$ cat config.mk
export PLATFORM = asap7
export DESIGN_NAME = mem_stride_addr_gen_flat
export DESIGN_NICKNAME = d
export VERILOG_FILES = /design/src/rtl/mem_stride_addr_gen_pkg.sv /design/src/rtl/mem_stride_addr_gen_if.sv /design/src/rtl/mem_stride_addr_gen_cmd_fifo.sv /design/src/rtl/mem_stride_addr_gen.sv /design/src/flat_wrapper.sv
export SDC_FILE = /design/constraint.sdc
export NUM_CORES = 1
export LEC_CHECK = 0
export BUFFER_PORTS_ARGS = -buffer_cell BUFx2_ASAP7_75t_R
export CORE_MARGIN = 2
export CORE_UTILIZATION = 50
export CORNER = TC
export CTS_CLUSTER_SIZE = 8
export DETAILED_ROUTE_END_ITERATION = 12
export PLACE_DENSITY = 0.71
export SKIP_CTS_REPAIR_TIMING = 1
export SYNTH_ARGS = -nofsm -noshare
export SYNTH_HDL_FRONTEND = slang
export SYNTH_SLANG_ARGS = --single-unit
$ cat constraint.sdc
# times in ps, capacitances in fF
create_clock -name clk -period 380 [get_ports clk]
set_input_delay 0 -clock clk [delete_from_list [all_inputs] [get_ports clk]]
set_output_delay 0 -clock clk [all_outputs]
set_load 1 [all_outputs]
$ cat src/rtl/mem_stride_addr_gen_pkg.sv
// Shared types and default widths for the strided memory address generator.
package mem_addr_gen_pkg;

    localparam int ADDR_W_DEF     = 6;
    localparam int COUNT_W_DEF    = 7;
    localparam int STRIDE_W_DEF   = 4;
    localparam int FIFO_DEPTH_DEF = 2;

    typedef enum logic {
        IDLE = 1'b0,
        RUN  = 1'b1
    } state_t;

    typedef struct packed {
        logic [ADDR_W_DEF-1:0]   addr;
        logic [COUNT_W_DEF-1:0]  count;
        logic [STRIDE_W_DEF-1:0] stride;
        logic                    wen;
    } desc_t;

    function automatic int desc_width(input int addr_w, input int count_w, input int stride_w);
        return addr_w + count_w + stride_w + 1;
    endfunction

endpackage

$ cat src/rtl/mem_stride_addr_gen_if.sv
// Descriptor handshake and memory-side access bus of the address generator.
interface mem_stride_addr_gen_if
    import mem_addr_gen_pkg::*;
#(
    parameter int ADDR_W   = ADDR_W_DEF,
    parameter int COUNT_W  = COUNT_W_DEF,
    parameter int STRIDE_W = STRIDE_W_DEF
) ();

    logic                cmd_valid;
    logic                cmd_ready;
    logic [ADDR_W-1:0]   cmd_addr;
    logic [COUNT_W-1:0]  cmd_count;
    logic [STRIDE_W-1:0] cmd_stride;
    logic                cmd_wen;

    logic                mem_ready;
    logic                mem_valid;
    logic [ADDR_W-1:0]   mem_addr;
    logic                mem_wen;
    logic                mem_last;

    modport master (
        output cmd_valid, cmd_addr, cmd_count, cmd_stride, cmd_wen, mem_ready,
        input  cmd_ready, mem_valid, mem_addr, mem_wen, mem_last
    );

    modport slave (
        input  cmd_valid, cmd_addr, cmd_count, cmd_stride, cmd_wen, mem_ready,
        output cmd_ready, mem_valid, mem_addr, mem_wen, mem_last
    );

endinterface

$ cat src/rtl/mem_stride_addr_gen_cmd_fifo.sv
// Small synchronous FIFO with full/empty flags; pointers carry one extra wrap bit.
module cmd_fifo
    import mem_addr_gen_pkg::*;
#(
    parameter int WIDTH = 8,
    parameter int DEPTH = FIFO_DEPTH_DEF
) (
    input  logic             clk,
    input  logic             rst_n,
    input  logic             push,
    input  logic [WIDTH-1:0] push_data,
    input  logic             pop,
    output logic [WIDTH-1:0] pop_data,
    output logic             full,
    output logic             empty
);

    localparam int PTR_W = $clog2(DEPTH);

    logic [PTR_W:0]   wr_ptr_q, wr_ptr_d;
    logic [PTR_W:0]   rd_ptr_q, rd_ptr_d;
    logic [WIDTH-1:0] mem_q [DEPTH];
    logic [WIDTH-1:0] mem_d [DEPTH];

    assign empty    = (wr_ptr_q == rd_ptr_q);
    assign full     = (wr_ptr_q[PTR_W] != rd_ptr_q[PTR_W]) &&
                      (wr_ptr_q[PTR_W-1:0] == rd_ptr_q[PTR_W-1:0]);
    assign pop_data = mem_q[rd_ptr_q[PTR_W-1:0]];

    always_comb begin
        mem_d    = mem_q;
        wr_ptr_d = wr_ptr_q;
        rd_ptr_d = rd_ptr_q;
        if (push && !full) begin
            mem_d[wr_ptr_q[PTR_W-1:0]] = push_data;
            wr_ptr_d = wr_ptr_q + (PTR_W+1)'(1);
        end
        if (pop && !empty) begin
            rd_ptr_d = rd_ptr_q + (PTR_W+1)'(1);
        end
    end

    always_ff @(posedge clk or negedge rst_n) begin
        if (!rst_n) begin
            wr_ptr_q <= '0;
            rd_ptr_q <= '0;
            for (int i = 0; i < DEPTH; i++) begin
                mem_q[i] <= '0;
            end
        end else begin
            wr_ptr_q <= wr_ptr_d;
            rd_ptr_q <= rd_ptr_d;
            mem_q    <= mem_d;
        end
    end

endmodule

$ cat src/rtl/mem_stride_addr_gen.sv
// Self-sequencing strided address generator feeding one CADA memory bank port.
// Define ADDR_GEN_WRAP_ERR_EN to add the sticky wrap_err output.
module mem_stride_addr_gen
    import mem_addr_gen_pkg::*;
#(
    parameter int ADDR_W     = ADDR_W_DEF,
    parameter int COUNT_W    = COUNT_W_DEF,
    parameter int STRIDE_W   = STRIDE_W_DEF,
    parameter int FIFO_DEPTH = FIFO_DEPTH_DEF
) (
    input  logic                  clk,
    input  logic                  rst_n,
    mem_stride_addr_gen_if.slave  bus,
    output logic                  burst_done,
    output logic                  busy
`ifdef ADDR_GEN_WRAP_ERR_EN
    ,
    output logic                  wrap_err
`endif
);

    localparam int DESC_W = desc_width(ADDR_W, COUNT_W, STRIDE_W);

    logic              fifo_full, fifo_empty;
    logic              push, pop;
    logic [DESC_W-1:0] head_data;

    logic [ADDR_W-1:0]   head_addr;
    logic [COUNT_W-1:0]  head_count;
    logic [STRIDE_W-1:0] head_stride;
    logic                head_wen;

    state_t              state_q, state_d;
    logic [ADDR_W-1:0]   cur_addr_q, cur_addr_d;
    logic [COUNT_W-1:0]  remaining_q, remaining_d;
    logic [STRIDE_W-1:0] stride_q, stride_d;
    logic                wen_q, wen_d;
    logic                burst_done_q, burst_done_d;
    logic                ready_en_q, ready_en_d;

    logic run, accept, finishing;

`ifdef ADDR_GEN_WRAP_ERR_EN
    logic              wrap_err_q, wrap_err_d;
    logic [ADDR_W:0]   wrap_sum;
`endif

    assign {head_addr, head_count, head_stride, head_wen} = head_data;

    cmd_fifo #(
        .WIDTH (DESC_W),
        .DEPTH (FIFO_DEPTH)
    ) u_cmd_fifo (
        .clk       (clk),
        .rst_n     (rst_n),
        .push      (push),
        .push_data ({bus.cmd_addr, bus.cmd_count, bus.cmd_stride, bus.cmd_wen}),
        .pop       (pop),
        .pop_data  (head_data),
        .full      (fifo_full),
        .empty     (fifo_empty)
    );

    assign run       = (state_q == RUN);
    assign accept    = run && bus.mem_ready;
    assign finishing = accept && (remaining_q == COUNT_W'(1));
    // A new head loads whenever the engine is idle or retiring its last access, so bursts chain without a bubble.
    assign pop       = (!run || finishing) && !fifo_empty;
    assign push      = bus.cmd_valid && bus.cmd_ready;

    always_comb begin
        state_d      = state_q;
        cur_addr_d   = cur_addr_q;
        remaining_d  = remaining_q;
        stride_d     = stride_q;
        wen_d        = wen_q;
        burst_done_d = 1'b0;
        ready_en_d   = 1'b1;

        if (accept) begin
            cur_addr_d  = cur_addr_q + ADDR_W'(stride_q);
            remaining_d = remaining_q - COUNT_W'(1);
        end
        if (finishing) begin
            state_d      = IDLE;
            burst_done_d = 1'b1;
        end
        if (pop) begin
            if (head_count == '0) begin
                state_d      = IDLE;
                burst_done_d = 1'b1;
            end else begin
                state_d     = RUN;
                cur_addr_d  = head_addr;
                remaining_d = head_count;
                stride_d    = head_stride;
                wen_d       = head_wen;
            end
        end
    end

`ifdef ADDR_GEN_WRAP_ERR_EN
    always_comb begin
        wrap_sum   = {1'b0, cur_addr_q} + (ADDR_W+1)'(stride_q);
        wrap_err_d = wrap_err_q;
        if (accept && (remaining_q > COUNT_W'(1)) && wrap_sum[ADDR_W]) begin
            wrap_err_d = 1'b1;
        end
    end

    always_ff @(posedge clk or negedge rst_n) begin
        if (!rst_n) begin
            wrap_err_q <= 1'b0;
        end else begin
            wrap_err_q <= wrap_err_d;
        end
    end

    assign wrap_err = wrap_err_q;
`endif

    always_ff @(posedge clk or negedge rst_n) begin
        if (!rst_n) begin
            state_q      <= IDLE;
            cur_addr_q   <= '0;
            remaining_q  <= '0;
            stride_q     <= '0;
            wen_q        <= 1'b0;
            burst_done_q <= 1'b0;
            ready_en_q   <= 1'b0;
        end else begin
            state_q      <= state_d;
            cur_addr_q   <= cur_addr_d;
            remaining_q  <= remaining_d;
            stride_q     <= stride_d;
            wen_q        <= wen_d;
            burst_done_q <= burst_done_d;
            ready_en_q   <= ready_en_d;
        end
    end

    // ready_en_q keeps cmd_ready low through reset and until the first edge afterwards.
    assign bus.cmd_ready = ready_en_q && !fifo_full;
    assign bus.mem_valid = run;
    assign bus.mem_addr  = run ? cur_addr_q : '0;
    assign bus.mem_wen   = run && wen_q;
    assign bus.mem_last  = run && (remaining_q == COUNT_W'(1));
    assign burst_done    = burst_done_q;
    assign busy          = run || !fifo_empty;

endmodule

$ cat src/flat_wrapper.sv
// flat-port wrapper written by rule: the top's interface ports become plain ports
module mem_stride_addr_gen_flat import mem_addr_gen_pkg::*;
#(
    parameter int ADDR_W     = ADDR_W_DEF,
    parameter int COUNT_W    = COUNT_W_DEF,
    parameter int STRIDE_W   = STRIDE_W_DEF,
    parameter int FIFO_DEPTH = FIFO_DEPTH_DEF
)
  (clk, rst_n, burst_done, busy, bus_cmd_valid, bus_cmd_addr, bus_cmd_count, bus_cmd_stride, bus_cmd_wen, bus_mem_ready, bus_cmd_ready, bus_mem_valid, bus_mem_addr, bus_mem_wen, bus_mem_last);
  mem_stride_addr_gen_if #(.ADDR_W(ADDR_W), .COUNT_W(COUNT_W), .STRIDE_W(STRIDE_W)) bus_i ();
  input  logic clk;
  input  logic rst_n;
  output logic burst_done;
  output logic busy;
  input wire logic [$bits(bus_i.cmd_valid)-1:0] bus_cmd_valid;
  input wire logic [$bits(bus_i.cmd_addr)-1:0] bus_cmd_addr;
  input wire logic [$bits(bus_i.cmd_count)-1:0] bus_cmd_count;
  input wire logic [$bits(bus_i.cmd_stride)-1:0] bus_cmd_stride;
  input wire logic [$bits(bus_i.cmd_wen)-1:0] bus_cmd_wen;
  input wire logic [$bits(bus_i.mem_ready)-1:0] bus_mem_ready;
  output wire logic [$bits(bus_i.cmd_ready)-1:0] bus_cmd_ready;
  output wire logic [$bits(bus_i.mem_valid)-1:0] bus_mem_valid;
  output wire logic [$bits(bus_i.mem_addr)-1:0] bus_mem_addr;
  output wire logic [$bits(bus_i.mem_wen)-1:0] bus_mem_wen;
  output wire logic [$bits(bus_i.mem_last)-1:0] bus_mem_last;
  assign bus_i.cmd_valid = bus_cmd_valid;
  assign bus_i.cmd_addr = bus_cmd_addr;
  assign bus_i.cmd_count = bus_cmd_count;
  assign bus_i.cmd_stride = bus_cmd_stride;
  assign bus_i.cmd_wen = bus_cmd_wen;
  assign bus_i.mem_ready = bus_mem_ready;
  assign bus_cmd_ready = bus_i.cmd_ready;
  assign bus_mem_valid = bus_i.mem_valid;
  assign bus_mem_addr = bus_i.mem_addr;
  assign bus_mem_wen = bus_i.mem_wen;
  assign bus_mem_last = bus_i.mem_last;
  mem_stride_addr_gen #(.ADDR_W(ADDR_W), .COUNT_W(COUNT_W), .STRIDE_W(STRIDE_W), .FIFO_DEPTH(FIFO_DEPTH)) u_core (.clk(clk), .rst_n(rst_n), .bus(bus_i), .burst_done(burst_done), .busy(busy));
endmodule
==> summary.md, run 1 <==
| Metric | Value |
|---|---|
| Area fraction of the dominant cell type after synthesis | `48.1%` |
| Final Skew | `5.96 ps` |
| Drt drc | `0` |
| Synth Register Bits | `61` |
| First-pass GRT wire length | `1330 um` |
| Crit path arrival time | `410 ps` |
| Die height | `13.8 um` |
| DR WL/cell | `1.58 um` |
| CP Capture Type | `flip-flop` |
| Largest net degree at the start of global routing | `37` |
| Largest cells by area after synthesis | `DFFASRHQNx1 48%, NOR2x1 8.6%, AO21x1 8.4%, XNOR2x2 4.3%, AO211x2 3.4%` |
| # Max-Cap Violations | `0` |
| Diode count | `0` |
| CP Data Required Time | `~440 ps` |
| Most numerous cell in the Yosys netlist | `DFFASRHQNx1` |
| GPL Wtd Cong | `0.523` |
| FILL cells | `491` |
| Switching part of the total power | `between 30% and 40%` |
| Status | `complete, no violations` |
| Clock sink count | `61` |
| Leak | `41.9 nW` |
| TritonCTS clock tree | `done` |
| Number of I/O pins | `34` |
| Total negative setup slack | `0 ps` |
| Largest area contributor in the netlist | `DFFASRHQNx1` |
| Yosys warnings | `1` |
| Grt total ovfl | `0` |
| Sequential fraction of the synthesis area | `48.1%` |
| Starting Density | `52.3%` |
| Max Fclk | `~2.8 GHz` |
| Final Setup Violations | `0` |
| Clock Path Buffers | `2` |
| Fraction of layout instances using a drive strength above 1 | `40.1%` |
| Core Area | `a little over 90 um^2` |
| TritonCTS Buffers | `9` |
| Die area | `191 um^2` |
| Post-synth top cells | `61 x DFFASRHQNx1, 47 x NOR2x1, 46 x AO21x1` |
| First-pass detailed-route iteration total | `4` |
| Asr flop ratio synth | `100%` |
| Relative slew slack | `between 60% and 70%` |
| Vias in the first global route | `2692` |
| Syn Area/Cell | `0.159 um^2` |
| H-tree levels | `3` |
| Clock share of power | `13.2%` |
| Clock Pin Slew Worst Setup and Hold Paths | `32 ps` |
| Crit Path Category | `flip-flop to flip-flop` |
| Period utilisation layout | `between 90 and 100%` |
| Setup ws final | `between 20 and 30 ps` |
| Sequential share of power | `40.8%` |
| Rows | `35` |
| Hold crit path type | `input pin to flip-flop` |
| Worst slew pin tran | `125 ps` |
| P&R area growth vs syn | `28.5%` |
| Peak supply drop | `0.00374 V` |
| Pre-CTS setup slack | `51.0 ps` |
| Detailed Route Iter0 Violations | `170` |
| HPWL after detailed placement | `599 um` |
| Port Buffers | `33` |
| Slew Limit Fails | `0` |
| Total GRT Usage | `5.27%` |
| Switching power | `roughly 0.35 mW` |
| Minimum clock period | `around 350 ps` |
| Final #Nets | `~500` |
| Primary FF master, synth | `DFFASRHQNx1` |
| Final hold violations | `0` |
| Pwr Density | `15800 nW/um^2` |
| Worst-path maximum fanout | `33` |
| Final wirelength | `around 870 um` |
| DRT antenna net count | `0` |
| Number of library cell types mapped by synthesis | `35` |
| Logic pwr share | `45.9%` |
| CTS Root Cell | `BUFx2` |
| Post-Synthesis Cell Area | `48.1 um^2` |
| Internal power | `0.625 mW` |
| RSZ-0062 raised after global routing | `no` |
| Via count | `3310` |
| Cells after synthesis | `302` |
| Worst-Skew Late Latency | `62 ps` |
| Die W | `roughly 14 um` |
| Via-to-Cell Ratio | `5.97` |
| Startpoint types | `flip-flop` |
## per-layer routing
layer | up-vias | routed length (um) | track usage [%]
M1 | 1312 | - | -
M2 | 1836 | 360 | 13.2
M3 | 135 | 413 | 9.00
M4 | 25 | 65 | 1.49
M5 | 2 | 33 | 2.38
M6 | 0 | 0 | 0
M7 | - | 0 | 0
## placed cells by master (no fill, tap or decap)
cell type,count
AND5x1,1
FAx1,1
BUFx6f,1
BUFx8,1
XNOR2x1,2
AND3x1,6
AND5x2,1
INVx4,1
OR2x2,8
AO32x1,3
AND2x2,14
OA21x2,4
INVx2,1
INVx3,1
OA211x2,1
XNOR2x2,13
TIEHIx1,62
BUFx10,2
BUFx2,128
AO22x1,4
AO221x1,4
AOI21x1,8
AND4x1,4
OAI21x1,13
AO21x2,1
BUFx3,6
XOR2x2,3
DFFASRHQNx1,61
NOR2x1,47
NOR3x1,1
NAND2x1,11
AO21x1,46
OAI22x1,2
AO211x2,7
MAJx2,1
OR3x1,2
INVx1,11
AOI211x1,1
## critical path, cell delays in order (launching register included)
cell,delay [ps]
DFFASRHQNx1,65
BUFx3,41
XNOR2x1,35
AOI21x1,26
AND3x1,55
BUFx6f,45
NOR2x1,20
AO21x1,24
BUFx2,19
## area by class of cell
| class | instances | area [um^2] | share of cell area (%) |
|---|---|---|---|
| Clock buffer | 14 | 1.39 | 2.24 |
| Clock inverter | 2 | 0.160 | 0.260 |
| Inverter | 12 | 0.539 | 0.874 |
| Multi-Input combinational cell | 209 | 22.6 | 36.6 |
| Sequential cell | 61 | 23.1 | 37.4 |
| Tap cell | 70 | 2.04 | 3.31 |
| Tie cell | 62 | 2.71 | 4.39 |
| Timing Repair Buffer | 124 | 9.20 | 14.9 |
## through the flow
stage | power [mW] | utilization (%) | area [um^2] | std cells | hold slack [ps]
2_1_floorplan | 0.757 | - | 50.7 | 363 | -21.2
3_3_place_gp | 0.800 | 58.9 | 54.1 | 454 | 24.3
3_5_place_dp | 0.804 | 58.9 | 54.1 | 454 | 24.3
4_1_cts | 0.929 | 60.6 | 55.6 | 470 | -48.8
5_1_grt | 1.01 | 67.2 | 61.7 | 554 | 1.66
6_report | 0.975 | 67.2 | 61.7 | 554 | 4.33
## power groups by stage
stage	clock [mW]	sequential, mW	combinational [mW]
final	0.129	0.398	0.448
after floorplan	0	0.390	0.368
after global routing	0.135	0.406	0.473
after detailed placement	0	0.405	0.399
after CTS	0.129	0.399	0.400
after global placement	0	0.405	0.395
## registers in the layout, summed over array words and instances, names as in the netlist
name	count
u_core.cur_addr_q	6
u_core.burst_done	1
u_core.u_cmd_fifo.wr_ptr_q	2
u_core.u_cmd_fifo.mem_q	36
u_core.stride_q	4
u_core.bus.mem_valid	1
u_core.u_cmd_fifo.rd_ptr_q	2
u_core.wen_q	1
u_core.remaining_q	7
u_core.ready_en_q	1
## logic make-up (layout without fill, tap and decap cells)
family,count (synthesis),after routing,share of synthesized area [%]
AND/OR/NAND/NOR,95,95,18.0
AO/OA/AOI/OAI,94,94,22.2
flip-flops,61,61,48.1
buffers and inverters,31,152,4.82
XOR/XNOR,18,18,6.07
adder cells (fa/ha/maj),2,2,0.698
other,1,62,0.0910
## final timing paths
path	from	endpoint	slack, ps	depth (start not counted)
min	bus_mem_ready	u_core.bus.mem_valid	4	4
max reg2reg	u_core.u_cmd_fifo.rd_ptr_q[0]	u_core.u_cmd_fifo.mem_q[16]	29	8
min in group asynchronous	rst_n	u_core.u_cmd_fifo.mem_q[9]	12	5
max	u_core.u_cmd_fifo.rd_ptr_q[0]	u_core.u_cmd_fifo.mem_q[16]	29	8
min reg2reg	u_core.wen_q	u_core.wen_q	56	1
max in group asynchronous	rst_n	u_core.u_cmd_fifo.mem_q[17]	325	5
Note: power is estimated with default switching activity, not from simulation.
==> run 2, diff against run 1 <==
- ABC_AREA: unset -> 1
- RECOVER_POWER: unset -> 25
==> run 2 against run 1 <==
- final cell count increased by 13%
- clock power fell by 8%
- hold slack gained 4.5 ps
- critical path depth did not move
- sequential share of layout area fell by 2.3 points
- core utilization grew 0.15 points
- global-route usage increased by 0.26 points
- register-to-register slack hardly changed
- non-clock buffer count rose by 20
- count of clock-buffer cells in the layout shrank 4
- synthesized cell count increased by 15%
==> summary.md, run 2 <==
| Metric | Value |
|---|---|
| Status | `complete, no violations` |
| M2 WL | `378 um (+5.0%)` |
| Clock Path Buffers | `2 (unchanged)` |
| Fraction of layout instances using a drive strength above 1 | `36.8% (-3.3 points)` |
| Leak | `42.0 nW (+0.31%)` |
| Final std cell area, no fill | `65.8 um^2 (+6.5%)` |
| Worst-path maximum fanout | `36 (+9.1%)` |
| Worst slew pin tran | `190 ps (+65.1 ps)` |
| DR WL/cell | `1.52 um (-3.4%)` |
| Minimum clock period | `350 ps (-1.15 ps)` |
| Core Area | `97.6 um^2 (+6.3%)` |
| Startpoint types | `flip-flop` |
| Slew Limit Fails | `0 (unchanged)` |
| R2R setup slack | `30 ps (about the same)` |
| Hold Crit Depth | `5 (+1)` |
| Pwr Density | `18100 nW/um^2 (+15%)` |
| Most frequent cells in the layout | `145 x BUFx2, 63 x NOR2x1, 62 x TIEHIx1` |
| Number of library cell types mapped by synthesis | `30 (-14%)` |
| Max Fclk | `2.86 GHz (+0.33%)` |
| Syn Area/Cell | `0.148 um^2 (-7.2%)` |
| Drt drc | `0 (unchanged)` |
| Total GRT Usage | `5.53% (+0.26 points)` |
| Primary FF master, synth | `DFFASRHQNx1` |
| FF-to-FF path depth | `8 (unchanged)` |
| Asr flop ratio synth | `100% (unchanged)` |
| CTS Root Cell | `BUFx2` |
| # Max-Cap Violations | `0 (unchanged)` |
| GPL Wtd Cong | `0.535 (+2.3%)` |
| Hold Path Origin | `bus_mem_ready` |
| First-pass GRT wire length | `1430 um (+7.0%)` |
| P&R area growth vs syn | `28.7%` |
| FILL cells | `510 (+3.9%)` |
| Largest cells by area after synthesis | `DFFASRHQNx1 45%, NOR2x1 11%, AO21x1 8.9%, NAND2x1 6.8%, OAI21x1 5.0%` |
| Worst-Skew Late Latency | `65 ps (+2 ps)` |
| Post-synth top cells | `63 x NOR2x1, 61 x DFFASRHQNx1, 52 x AO21x1` |
| Via count | `3578 (+8.1%)` |
| RR Endpoint | `u_core.u_cmd_fifo.mem_q[19]` |
| Crit path arrival time | `412 ps (+2 ps)` |
| CP Capture Type | `flip-flop` |
| RSZ-0062 raised after global routing | `no` |
| Post-Synthesis Cell Area | `51.1 um^2 (+6.3%)` |
| Final hold violations | `0 (unchanged)` |
| HPWL after detailed placement | `657 um (+9.7%)` |
| TritonCTS clock tree | `done` |
| H-tree levels | `3 (unchanged)` |
| Grt total ovfl | `0 (unchanged)` |
| Hold_ws | `8.81 ps (+4.48 ps)` |
| Cells after synthesis | `346 (+15%)` |
| Die height | `14.1 um (+2.2%)` |
| Die area | `199 um^2 (+4.5%)` |
| Number of I/O pins | `34 (unchanged)` |
| Final Skew | `6.89 ps (+0.926 ps)` |
| Largest net degree at the start of global routing | `42 (+14%)` |
| Placed Area | `56.9 um^2 (+5.3%)` |
| Detailed Route Iter0 Violations | `66 (-61%)` |
| Sequential fraction of the synthesis area | `45.2% (-2.9 points)` |
| Starting Density | `52.4% (about the same)` |
| Largest area contributor in the netlist | `DFFASRHQNx1` |
| Pre-CTS setup slack | `32.9 ps (-18.1 ps)` |
| Yosys warnings | `1 (unchanged)` |
| Diode count | `0 (unchanged)` |
| DRT antenna net count | `0 (unchanged)` |
| Crit Path Category | `flip-flop to flip-flop` |
| Setup ws final | `30.1 ps (+1.15 ps)` |
| Via-to-Cell Ratio | `5.73 (-4.0%)` |
| Final #Nets | `570 (+14%)` |
| Period utilisation layout | `92.1% (-0.30 points)` |
| Commonest non-fill, non-tap cell in the layout | `BUFx2` |
| Vias in the first global route | `2896 (+7.6%)` |
| Total Power | `1.19 mW (+22%)` |
| Reg-to-reg startpoint | `u_core.u_cmd_fifo.rd_ptr_q[0]` |
| Largest regs | `u_core.u_cmd_fifo.mem_q (36), u_core.remaining_q (7), u_core.cur_addr_q (6)` |
| CP Data Required Time | `442 ps (+4 ps)` |
| First-pass detailed-route iteration total | `3 (-1)` |
| Hold endpoint | `u_core.burst_done` |
| Largest register FFs | `36 (unchanged)` |
| Multi-input gate area | `24.4 um^2 (+8.1%)` |
| Relative slew slack | `40.5% (-20 points)` |
| Area fraction of the dominant cell type after synthesis | `45.2% (-2.9 points)` |
| M4 wire len | `76 um (+17%)` |
| Port Buffers | `33 (unchanged)` |
| Storage cell area | `23.1 um^2 (unchanged)` |
| Final Setup Violations | `0 (unchanged)` |
| Total negative setup slack | `0 ps (unchanged)` |
| Clock Pin Slew Worst Setup and Hold Paths | `35 ps (+3 ps)` |
| Hold crit path type | `input pin to flip-flop` |
| M3 wire len | `471 um (+14%)` |
| Final wirelength | `950 um (+8.8%)` |
| TritonCTS Buffers | `9 (unchanged)` |
| Rows | `36 (+2.9%)` |
| Peak supply drop | `0.00533 V (+42%)` |
| Synth Register Bits | `61 (unchanged)` |
| Top reg by flops | `u_core.u_cmd_fifo.mem_q` |
| Clock sink count | `61 (unchanged)` |
| Die W | `14.1 um (+2.2%)` |
| Most numerous cell in the Yosys netlist | `NOR2x1` |
==> run 2: changes by cell type after synthesis, sizes merged, moves of 6 or more <==
cell,previous run,this run
NAND2,11,46
NOR2,47,64
INV,12,27
XNOR2,15,4
OAI21,13,22
AO211,7,0
AO21,47,53
NAND3,0,6
XOR2,3,9
==> run 2: worst max-delay path, cell delays in order, from the launching register on <==
cell and delay, ps:
DFFASRHQNx1 81, BUFx3 40, XNOR2x1 29, AOI21x1 27, AND3x1 32, BUFx3 56
NOR2x1 24, AO21x1 26, BUFx2 19
==> run 2: metal layers <==
| metal | part of all wire (%) | vias up | global-route usage [%] |
|---|---|---|---|
| M1 | - | 1444 | - |
| M6 | 0 | 0 | 0 |
| M2 | 40 | 1946 | 13.1 |
| M7 | 0 | - | 0 |
| M4 | 8.0 | 27 | 2.28 |
| M5 | 2.4 | 0 | 1.50 |
| M3 | 50 | 161 | 10.2 |
==> run 2: where the power goes <==
part | internal (mW) | total [mW] | switching (mW) | leakage, nW
logic | 0.323 | 0.662 | 0.339 | 29.9
registers | 0.323 | 0.412 | 0.0887 | 10.6
clock network | 0.0412 | 0.119 | 0.0779 | 1.54
total | 0.688 | 1.19 | 0.506 | 42.0
==> run 2: kinds of logic (layout without fill, tap and decap cells) <==
kind of cell	after synthesis	after routing	share of synthesized area [%]
simple gates	138	138	25.4
compound gates	90	90	17.8
flops	61	61	45.2
buf+inv	42	187	6.93
xor+xnor	13	13	4.11
fa+ha+maj	1	1	0.399
other cells	1	62	0.0856
==> run 2: area by class of cell <==
cell class                      instances  area share, %
Clock buffer                           10           1.26
Clock inverter                          6          0.865
Inverter                               27           1.97
Multi-Input combinational cell        242           37.1
Sequential cell                        61           35.2
Tap cell                               72           3.19
Tie cell                               62           4.12
Timing Repair Buffer                  144           16.3
==> run 2: metrics by stage <==
step           util, %  std cells
2_1_floorplan        -        407
3_3_place_gp      58.3        506
3_5_place_dp      58.3        506
4_1_cts           59.8        522
5_1_grt           67.4        624
6_report          67.4        624
==> run 2: worst max-delay path by stage <==
stage | from | to | cells past startpoint
finish | u_core.u_cmd_fifo.rd_ptr_q[0] | u_core.u_cmd_fifo.mem_q[19] | 8
global route | u_core.u_cmd_fifo.rd_ptr_q[0] | u_core.cur_addr_q[5] | 8
CTS | u_core.u_cmd_fifo.rd_ptr_q[0] | u_core.cur_addr_q[5] | 8
detailed placement | u_core.u_cmd_fifo.rd_ptr_q[0] | u_core.cur_addr_q[5] | 8
global placement | u_core.u_cmd_fifo.rd_ptr_q[0] | u_core.cur_addr_q[5] | 8
floorplan | u_core.u_cmd_fifo.rd_ptr_q[0] | u_core.cur_addr_q[5] | 11
==> run 3, diff against run 2 <==
- clock period: 380 -> 335 ps (I/O delays scaled with it)
==> run 3 against run 2 <==
- critical path depth did not move
- final cell count fell by 1.8%
- final area fell by 0.91%
- power rose by 14%
- setup slack got worse by 15 ps
- first-iteration DRC count fell by 9.1%
- via count fell by 1.5%
- core utilization fell by 0.61 points
- combinational power rose by 14%
- non-clock buffer count fell by 11
- critical path type unchanged
==> summary.md, run 3 (synthesized netlist as in run 2, its figures left out) <==
| Metric | Value |
|---|---|
| Status | `complete, no violations` |
| M4 GRT Util | `2.16% (-0.12 points)` |
| GPL Wtd Cong | `0.580 (+8.4%)` |
| Grt M2 use | `13.0% (-0.18 points)` |
| Die height | `14.1 um (unchanged)` |
| Internal power | `0.792 mW (+15%)` |
| TritonCTS clock tree | `done` |
| Commonest non-fill, non-tap cell in the layout | `BUFx2` |
| Period utilisation layout | `95.6% (+3.5 points)` |
| Worst-path cell chain | `BUFx6f -> XNOR2x1 -> AOI21x1 -> AND3x1 -> BUFx6f -> NOR2x1 -> AO21x1 -> BUFx2` |
| Via count | `3525 (-1.5%)` |
| Total Power | `1.36 mW (+14%)` |
| End point of the critical path | `u_core.u_cmd_fifo.mem_q[30]` |
| RR Endpoint | `u_core.u_cmd_fifo.mem_q[30]` |
| Multi-input gate area | `24.4 um^2 (unchanged)` |
| Final Setup Violations | `0 (unchanged)` |
| Slew Limit Fails | `0 (unchanged)` |
| First-pass GRT wire length | `1440 um (+0.70%)` |
| Critical Path Max Stage Delay | `67 ps (-14 ps)` |
| Final std cell area, no fill | `65.2 um^2 (-0.91%)` |
| Final wirelength | `924 um (-2.7%)` |
| Top reg by flops | `u_core.u_cmd_fifo.mem_q` |
| Fraction of layout instances using a drive strength above 1 | `35.5% (-1.3 points)` |
| Final Skew | `7.36 ps (+0.477 ps)` |
| Diode count | `0 (unchanged)` |
| FF-to-FF path depth | `8 (unchanged)` |
| CP Data Required Time | `394 ps (-48 ps)` |
| Leak | `41.7 nW (-0.67%)` |
| Max Fclk | `3.12 GHz (+9.3%)` |
| Switching part of the total power | `41.7% (-0.66 points)` |
| Largest regs | `u_core.u_cmd_fifo.mem_q (36), u_core.remaining_q (7), u_core.cur_addr_q (6)` |
| Grt total ovfl | `0 (unchanged)` |
| Non-filler cells, final | `613 (-1.8%)` |
| Cell repeated most along the worst path | `BUFx6f` |
| Number of I/O pins | `34 (unchanged)` |
| HPWL after detailed placement | `637 um (-3.0%)` |
| Relative slew slack | `4.82% (-36 points)` |
| Total negative setup slack | `0 ps (unchanged)` |
| Storage cell area | `23.1 um^2 (unchanged)` |
| Most Used Layer, Global Route | `M2` |
| Drt drc | `0 (unchanged)` |
| Minimum clock period | `320 ps (-29.8 ps)` |
| CP Capture Type | `flip-flop` |
| Clock Path Buffers | `2 (unchanged)` |
| Placed cells | `506 (unchanged)` |
| RSZ-0062 raised after global routing | `no` |
| Crit Path Category | `flip-flop to flip-flop` |
| # Max-Cap Violations | `0 (unchanged)` |
| DRT antenna net count | `0 (unchanged)` |
| P&R area growth vs syn | `27.5%` |
| Largest net degree at the start of global routing | `62 (+48%)` |
| Final hold violations | `0 (unchanged)` |
| Port Buffers | `33 (unchanged)` |
| M3 Track Usage GR | `10.4% (+0.20 points)` |
| Startpoint types | `flip-flop` |
| Via-to-Cell Ratio | `5.75 (+0.29%)` |
| Detailed Route Iter0 Violations | `60 (-9.1%)` |
| CTS Root Cell | `BUFx2` |
| Hold_ws | `3.41 ps (-5.39 ps)` |
| Logic pwr share | `55.3% (-0.2 points)` |
| Sequential share of power | `34.1% (-0.4 points)` |
| Vias in the first global route | `2905 (+0.31%)` |
| Clock share of power | `10.6% (+0.6 points)` |
| Placed Area | `57.1 um^2 (+0.20%)` |
| Largest register FFs | `36 (unchanged)` |
| Pwr Density | `20900 nW/um^2 (+15%)` |
| Most frequent cells in the layout | `135 x BUFx2, 63 x NOR2x1, 62 x TIEHIx1` |
| TritonCTS Buffers | `9 (unchanged)` |
| DR WL/cell | `1.51 um (-0.99%)` |
| Core Area | `97.6 um^2 (unchanged)` |
| Final #Nets | `559 (-1.9%)` |
| R2R setup slack | `15 ps (-15 ps)` |
| H-tree levels | `3 (unchanged)` |
| Worst-Skew Late Latency | `64 ps (about the same)` |
| Reg-to-reg startpoint | `u_core.u_cmd_fifo.rd_ptr_q[0]` |
| Worst setup path start | `u_core.u_cmd_fifo.rd_ptr_q[0]` |
| Rows | `36 (unchanged)` |
| Clock Pin Slew Worst Setup and Hold Paths | `33 ps (-2 ps)` |
| Crit-path slowest cell | `DFFASRHQNx1` |
| Worst-path maximum fanout | `36 (unchanged)` |
| Peak supply drop | `0.00618 V (+16%)` |
| Total GRT Usage | `5.55% (+0.019 points)` |
| Starting Density | `52.4% (unchanged)` |
| First-pass detailed-route iteration total | `4 (+1)` |
| Die W | `14.1 um (unchanged)` |
| FILL cells | `517 (+1.4%)` |
| Clock sink count | `61 (unchanged)` |
| Crit path arrival time | `379 ps (-33 ps)` |
| Die area | `199 um^2 (unchanged)` |
| Worst slew pin tran | `305 ps (+114 ps)` |
| Hold crit path type | `input pin to flip-flop` |
| Switching power | `0.567 mW (+12%)` |
-- run 3: power by group through the flow --
stage	clock network, mW	registers [mW]	logic [mW]
global route	0.151	0.471	0.794
detailed placement	0	0.471	0.697
floorplan	0	0.459	0.641
global placement	0	0.471	0.691
CTS	0.145	0.464	0.700
finish	0.144	0.464	0.752
-- run 3: worst max-delay path: cells and delay by family, from the launching register on --
| kind | cells | cell delay [ps] |
|---|---|---|
| buffers and inverters | 3 | 87 |
| AO/OA/AOI/OAI | 2 | 52 |
| XOR/XNOR | 1 | 32 |
| AND/OR/NAND/NOR | 2 | 56 |
| flip-flops | 1 | 67 |
-- run 3: routing by layer --
layer  wire length, um  part of all wire [%]
M5                  25                   2.7
M3                 452                    49
M2                 358                    39
M6                   0                     0
M7                   0                     0
M4                  88                   9.5
-- run 3: worst min path at each step --
| stage | from | to | slack (ps) | cells after the start |
|---|---|---|---|---|
| final | bus_mem_ready | u_core.bus.mem_valid | 3 | 5 |
| after global routing | bus_mem_ready | u_core.bus.mem_valid | 0.5 | 5 |
| after CTS | bus_cmd_addr[5] | u_core.u_cmd_fifo.mem_q[35] | -51 | 2 |
| after detailed placement | bus_cmd_addr[5] | u_core.u_cmd_fifo.mem_q[35] | 26 | 2 |
| after global placement | bus_cmd_addr[5] | u_core.u_cmd_fifo.mem_q[17] | 26 | 2 |
| after floorplan | rst_n | u_core.burst_done | -21 | 0 |
-- run 3: metrics by stage --
stage	utilization, %	setup slack [ps]
floorplan	-	41.5
CTS	60.0	18.9
global placement	58.5	33.2
detailed placement	58.5	23.5
global route	66.8	5.50
finish	66.8	14.9
-- run 3: area by class of cell --
class	count	share of cell area, %
Tap cell	72	3.22
Tie cell	62	4.16
Clock buffer	12	1.74
Sequential cell	61	35.5
Clock inverter	4	0.537
Inverter	27	1.99
Multi-Input combinational cell	242	37.4
Timing Repair Buffer	133	15.4
